<file path="src/rtl/calc_key_entry_if.sv">
// Keypad-to-calculator bundle: raw key level/code in, operands/operator/status out.
// The slave modport is the key-entry block; the master modport is the keypad/consumer side.
interface calc_key_entry_if;
  logic       key_raw;
  logic [3:0] key_code;
  logic [3:0] num1;
  logic [3:0] num2;
  logic [3:0] select;
  logic       result_valid;
  logic       done;
  logic       key_ack;
  logic       err;
  logic [2:0] state;

  modport master (
    output key_raw, key_code,
    input  num1, num2, select, result_valid, done, key_ack, err, state
  );

  modport slave (
    input  key_raw, key_code,
    output num1, num2, select, result_valid, done, key_ack, err, state
  );
endinterface

</file>
<file path="src/rtl/calc_key_entry.sv">
// Calculator key entry: synchronize + debounce a bouncing keypad, then walk
// an operand/operator/operand/equals FSM with ack/err/done pulses.
module calc_key_entry #(
  parameter int DEB_CYCLES = 4
) (
  input  logic             clk,
  input  logic             rst_n,
  calc_key_entry_if.slave  kif
);

  typedef enum logic [2:0] {
    S_N1   = 3'd0,
    S_OP   = 3'd1,
    S_N2   = 3'd2,
    S_EQ   = 3'd3,
    S_DONE = 3'd4
  } state_e;

  localparam logic [7:0] DEB     = 8'(DEB_CYCLES);
  localparam logic [3:0] K_EQ    = 4'd14;
  localparam logic [3:0] K_CLR   = 4'd15;

  logic [1:0] raw_sync_q;
  logic [3:0] code_s1_q, code_s2_q, code_prev_q;
  logic       raw_s;
  logic [7:0] cnt_q, cnt_d, rel_q, rel_d;
  logic       armed_q, armed_d;
  logic       press_q, press_d;
  logic [3:0] pcode_q;

  state_e     state_q, state_d;
  logic [3:0] num1_q, num1_d, num2_q, num2_d, sel_q, sel_d;
  logic       done_q, done_d, err_q, err_d;

  assign raw_s = raw_sync_q[1];

  // Press count restarts on any code change; release count must fill before re-arming.
  always_comb begin
    cnt_d   = '0;
    rel_d   = '0;
    armed_d = armed_q;
    press_d = 1'b0;
    if (raw_s) begin
      if (cnt_q == 8'd0 || code_s2_q != code_prev_q) cnt_d = 8'd1;
      else if (cnt_q != DEB)                         cnt_d = cnt_q + 8'd1;
      else                                           cnt_d = cnt_q;
      if (armed_q && cnt_d == DEB) begin
        press_d = 1'b1;
        armed_d = 1'b0;
      end
    end else begin
      rel_d = (rel_q == DEB) ? rel_q : rel_q + 8'd1;
      if (rel_d == DEB) armed_d = 1'b1;
    end
  end

  always_ff @(posedge clk or negedge rst_n) begin
    if (!rst_n) begin
      raw_sync_q  <= '0;
      code_s1_q   <= '0;
      code_s2_q   <= '0;
      code_prev_q <= '0;
      cnt_q       <= '0;
      rel_q       <= '0;
      armed_q     <= 1'b0;
      press_q     <= 1'b0;
      pcode_q     <= '0;
    end else begin
      raw_sync_q  <= {raw_sync_q[0], kif.key_raw};
      code_s1_q   <= kif.key_code;
      code_s2_q   <= code_s1_q;
      code_prev_q <= code_s2_q;
      cnt_q       <= cnt_d;
      rel_q       <= rel_d;
      armed_q     <= armed_d;
      press_q     <= press_d;
      if (press_d) pcode_q <= code_s2_q;
    end
  end

  logic       is_digit, is_op;
  logic [3:0] op_idx;
  assign is_digit = (pcode_q <= 4'd9);
  assign is_op    = (pcode_q >= 4'd10) && (pcode_q <= 4'd13);
  assign op_idx   = pcode_q - 4'd10;

  always_comb begin
    state_d = state_q;
    num1_d  = num1_q;
    num2_d  = num2_q;
    sel_d   = sel_q;
    done_d  = 1'b0;
    err_d   = 1'b0;
    case (state_q)
      S_N1, S_OP, S_N2, S_EQ, S_DONE: begin
        if (press_q) begin
          if (pcode_q == K_CLR) begin
            num1_d  = '0;
            num2_d  = '0;
            sel_d   = '0;
            state_d = S_N1;
          end else if (is_digit) begin
            case (state_q)
              S_N1:    begin num1_d = pcode_q; state_d = S_OP; end
              S_OP:    num1_d = pcode_q;
              S_N2:    begin num2_d = pcode_q; state_d = S_EQ; end
              S_EQ:    num2_d = pcode_q;
              default: begin
                num1_d  = pcode_q;
                num2_d  = '0;
                sel_d   = '0;
                state_d = S_OP;
              end
            endcase
          end else if (is_op) begin
            if (state_q == S_OP || state_q == S_N2) begin
              sel_d   = 4'b0001 << op_idx[1:0];
              state_d = S_N2;
            end else begin
              err_d = 1'b1;
            end
          end else if (pcode_q == K_EQ) begin
            if (state_q == S_EQ) begin
              state_d = S_DONE;
              done_d  = 1'b1;
            end else begin
              err_d = 1'b1;
            end
          end
        end
      end
      default: state_d = S_N1;  // codes 5-7 are unreachable; fall back to a clean start
    endcase
  end

  always_ff @(posedge clk or negedge rst_n) begin
    if (!rst_n) begin
      state_q <= S_N1;
      num1_q  <= '0;
      num2_q  <= '0;
      sel_q   <= '0;
      done_q  <= 1'b0;
      err_q   <= 1'b0;
    end else begin
      state_q <= state_d;
      num1_q  <= num1_d;
      num2_q  <= num2_d;
      sel_q   <= sel_d;
      done_q  <= done_d;
      err_q   <= err_d;
    end
  end

  assign kif.num1         = num1_q;
  assign kif.num2         = num2_q;
  assign kif.select       = sel_q;
  assign kif.state        = state_q;
  assign kif.result_valid = (state_q == S_DONE);
  assign kif.done         = done_q;
  assign kif.err          = err_q;
  assign kif.key_ack      = press_q;

endmodule

</file>
<file path="src/flat_wrapper.sv">
// flat-port wrapper written by rule: the top's interface ports become plain ports
module calc_key_entry_flat 
#(
  parameter int DEB_CYCLES = 4
)
  (clk, rst_n, kif_key_raw, kif_key_code, kif_num1, kif_num2, kif_select, kif_result_valid, kif_done, kif_key_ack, kif_err, kif_state);
  calc_key_entry_if kif_i ();
  input  logic clk;
  input  logic rst_n;
  input wire logic [$bits(kif_i.key_raw)-1:0] kif_key_raw;
  input wire logic [$bits(kif_i.key_code)-1:0] kif_key_code;
  output wire logic [$bits(kif_i.num1)-1:0] kif_num1;
  output wire logic [$bits(kif_i.num2)-1:0] kif_num2;
  output wire logic [$bits(kif_i.select)-1:0] kif_select;
  output wire logic [$bits(kif_i.result_valid)-1:0] kif_result_valid;
  output wire logic [$bits(kif_i.done)-1:0] kif_done;
  output wire logic [$bits(kif_i.key_ack)-1:0] kif_key_ack;
  output wire logic [$bits(kif_i.err)-1:0] kif_err;
  output wire logic [$bits(kif_i.state)-1:0] kif_state;
  assign kif_i.key_raw = kif_key_raw;
  assign kif_i.key_code = kif_key_code;
  assign kif_num1 = kif_i.num1;
  assign kif_num2 = kif_i.num2;
  assign kif_select = kif_i.select;
  assign kif_result_valid = kif_i.result_valid;
  assign kif_done = kif_i.done;
  assign kif_key_ack = kif_i.key_ack;
  assign kif_err = kif_i.err;
  assign kif_state = kif_i.state;
  calc_key_entry #(.DEB_CYCLES(DEB_CYCLES)) u_core (.clk(clk), .rst_n(rst_n), .kif(kif_i));
endmodule
</file>
<file path="config.mk">
export PLATFORM = ihp-sg13g2
export DESIGN_NAME = calc_key_entry_flat
export DESIGN_NICKNAME = d
export VERILOG_FILES = /design/src/rtl/calc_key_entry_if.sv /design/src/rtl/calc_key_entry.sv /design/src/flat_wrapper.sv
export SDC_FILE = /design/constraint.sdc
export NUM_CORES = 1
export LEC_CHECK = 0
export BUFFER_PORTS_ARGS = -buffer_cell sg13g2_buf_2
export CORE_MARGIN = 25
export CORE_UTILIZATION = 30
export CTS_CLUSTER_SIZE = 7
export DETAILED_ROUTE_END_ITERATION = 12
export GPL_TIMING_DRIVEN = 0
export SETUP_SLACK_MARGIN = 0.02
export SLEW_MARGIN = 20
export SYNTH_ARGS = -nofsm -noshare
export SYNTH_HDL_FRONTEND = slang
export SYNTH_SLANG_ARGS = --single-unit
</file>
<file path="constraint.sdc">
create_clock -name clk -period 1.3 [get_ports clk]
set_input_delay 0.195 -clock clk [delete_from_list [all_inputs] [get_ports clk]]
set_output_delay 0.195 -clock clk [all_outputs]
set_load 0.03 [all_outputs]
</file>
==> run metrics <==
status=complete, no violations; sequential fraction of the synthesis area=58.4%; critical-path cell list=buf_4, buf_4, o21ai_1, nor2b_1, nand2_1, and4_1, buf_2, mux2_1; reg-to-reg startpoint=u_core.pcode_q[2]$_DFFE_PN0P_; first-pass GRT wire length=11300 µm; Via Count=1802; critical path endpoint category=flop; Slew headroom=90.4%; Routed Antenna Nets=0; CP startpoint kind=flop; Worst path slowest cell=dfrbpq_1; Max FO, Critical Path=8; Hold Path Stages=1; H-tree lvl count=3; mean routed wirelength per cell=24.6 µm; placed cell areas=4780 µm²; f_max=823 MHz; leading cell type by number of instances after synthesis=dfrbpq_1; Finished Layout Cells=291; Clock Sinks=53; clk slew on worst S/H paths=0.05 ns; top_reg_cell synth=dfrbpq_1; RD Place Congestion=0.501; Tcrit/Tclk final=93.5%; initial core utilization=31.4%; reg-to-reg slack, setup=0.09 ns; Residual DRC=0; Metal3 routed WL=3210 µm; Final setup violation count=0; final WL=7150 µm; post-route minimum period=1.21 ns; CTS buffer count=9; # hold bufs at CTS=0; DRT iter0 DRCs=59; peak supply drop=4.89 mV; MaxCap Viol Count=0; die area=29500 µm²; Synth area leader=dfrbpq_1; cell area after layout=5040 µm²; remaining global-route overflow=0; Largest stage delay, worst path=0.18 ns; Area Growth Syn to Fin=13.4%; Cells after DPL=269; Hold Crit Class=input pin to flop; Arr. time, crit path=1.33 ns; Post-Syn Instances=229; All-Layer GR Usage=3.45%; Most common cell on crit path=buf_4; tapcell count=0; Metal4 wire length=93 µm; syn nets=236; Synth top area share=58.4%; share of cells above drive strength 1=19.6%; largest net degree at the start of global routing=9; 1st-pass router iterations=4; Hold Path Origin=kif_key_raw; Post-synth top cells=dfrbpq_1 (53), nor2_1 (27), nand2_1 (14); Die W=172 µm; #FFs+latches synth=53; Worst Path Required=1.42 ns; worst path bufs/invs=3; Final Hold Fails=0; CTS tree=built; num rows=31; DRT Metal2 WL=3850 µm; RSZ-0062 raised after global routing=yes; post-DP HPWL=5290 µm; antenna violations before repair=0; Setup CP Type=flop to flop; top cell family by delay on the critical path=simple AND/OR/NAND/NOR gates; Critical Path Source=u_core.pcode_q[2]$_DFFE_PN0P_; core area=14200 µm²; largest cells by area after synthesis=dfrbpq_1 (58%), mux2_1 (5.3%), nor2_1 (4.4%), xnor2_1 (3.3%), xor2_1 (2.9%); FF-to-FF End=u_core.kif.select[1]$_DFFE_PN0P_; Mean Syn Cell Area=19.4 µm²; LEAKAGE=592 nW; fin nets=297; number of port buffers=25; Worst Max-Slew Pin Slew=0.241 ns; Vias/cell=6.19; Die Ht=172 µm; total power=2.93 mW; PwrDens=582 nW/µm²; max-fanout violation count=0; total I/O pin count=26; reg2reg path depth=8; synth unique cells=33; vias in the first global route=1795; Yosys warnings=1; setup TNS=0 ns; Hold Path End=u_core.raw_sync_q[0]$_DFF_PN0_; Antenna Cells=0; clock buffer depth=2; Max Slew Vio Count=0; clock skew=0.00498 ns; CTS root buf=buf_4; Post-Syn Area=4450 µm²; Worst-Skew Late Latency=0.24 ns
-- routing by layer --
metal / GRT usage, % / vias to the layer above / part of all wire [%]
Metal4: 0 / 0 / 1.3
Metal2: 8.51 / 812 / 54
Metal5: 0 / - / 0
Metal3: 5.59 / 35 / 45
Metal1: - / 955 / -
-- cells by family (layout without fill, tap and decap cells) --
family	count (synthesis)	in the layout	synth area share [%]
XOR/XNOR	19	19	6.20
AND/OR/NAND/NOR	100	100	20.3
multiplexers	13	13	5.31
flip-flops	53	53	58.4
AO/OA/AOI/OAI	28	28	6.57
buffers and inverters	16	78	3.18
-- timing repair --
action,4_1_cts,5_1_grt
resized for setup,5,8
cloned,0,0
endpoints found under the setup margin,11,15
pin swaps,1,8
setup buffers,4,6
-- cells in the final DEF, fill, tap and decap left out, types with 9 or more instances in the layout --
| master | n |
|---|---|
| and2_1 | 13 |
| buf_1 | 21 |
| buf_2 | 30 |
| buf_4 | 14 |
| dfrbpq_1 | 51 |
| inv_1 | 11 |
| mux2_1 | 13 |
| nand2_1 | 13 |
| nand3_1 | 11 |
| nand4_1 | 11 |
| nor2_1 | 24 |
| o21ai_1 | 12 |
| xnor2_1 | 10 |
| xor2_1 | 9 |
-- worst reg2reg max path, stage delays in order, from the launching register on --
cell      delay, ns
dfrbpq_1       0.18
buf_4          0.07
buf_4          0.09
o21ai_1        0.17
nor2b_1        0.10
nand2_1        0.05
and4_1         0.17
buf_2          0.11
mux2_1         0.16
-- how the worst max path moves through the flow --
stage / cells past startpoint / endpoint
floorplan: 5 / u_core.pcode_q[0]$_DFFE_PN0P_
global placement: 5 / u_core.pcode_q[1]$_DFFE_PN0P_
finish: 8 / u_core.kif.select[1]$_DFFE_PN0P_
CTS: 8 / u_core.kif.select[0]$_DFFE_PN0P_
global route: 5 / kif_result_valid
detailed placement: 7 / u_core.kif.num1[0]$_DFFE_PN0P_
-- area by class of cell --
cell class | instances | area (µm²)
Clock inverter | 3 | 16.3
Fill cell | 906 | 9130
Multi-Input combinational cell | 160 | 1720
Clock buffer | 9 | 131
Timing Repair Buffer | 50 | 428
Inverter | 9 | 50.8
Sequential cell | 53 | 2600
Buffer | 7 | 92.5
-- per-stage QoR --
step	worst slack [ns]	util [%]	hold slack (ns)
floorplan	0.158	-	0.184
global placement	0.0481	33.0	0.185
detailed placement	-0.0700	33.7	0.185
CTS	0.0272	35.1	0.0263
global route	0.00627	35.6	0.00652
finish	0.0851	35.6	0.0407
-- registers in the layout, summed over array words and instances (netlist names), 2 cells and up --
name and flops:
u_core.kif.select 4, u_core.code_s2_q 4, u_core.kif.num1 4, u_core.code_s1_q 4
u_core.raw_sync_q 2, u_core.pcode_q 4, u_core.rel_q 8, u_core.kif.num2 4
u_core.cnt_q 8, u_core.kif.state 3, u_core.code_prev_q 4
-- power by group --
group	total, mW	switching (mW)	internal (mW)
registers	2.26	0.0224	2.24
clock network	0.598	0.336	0.262
logic	0.0749	0.0443	0.0306
total	2.93	0.403	2.53
Power figures use the tool's default switching activity.
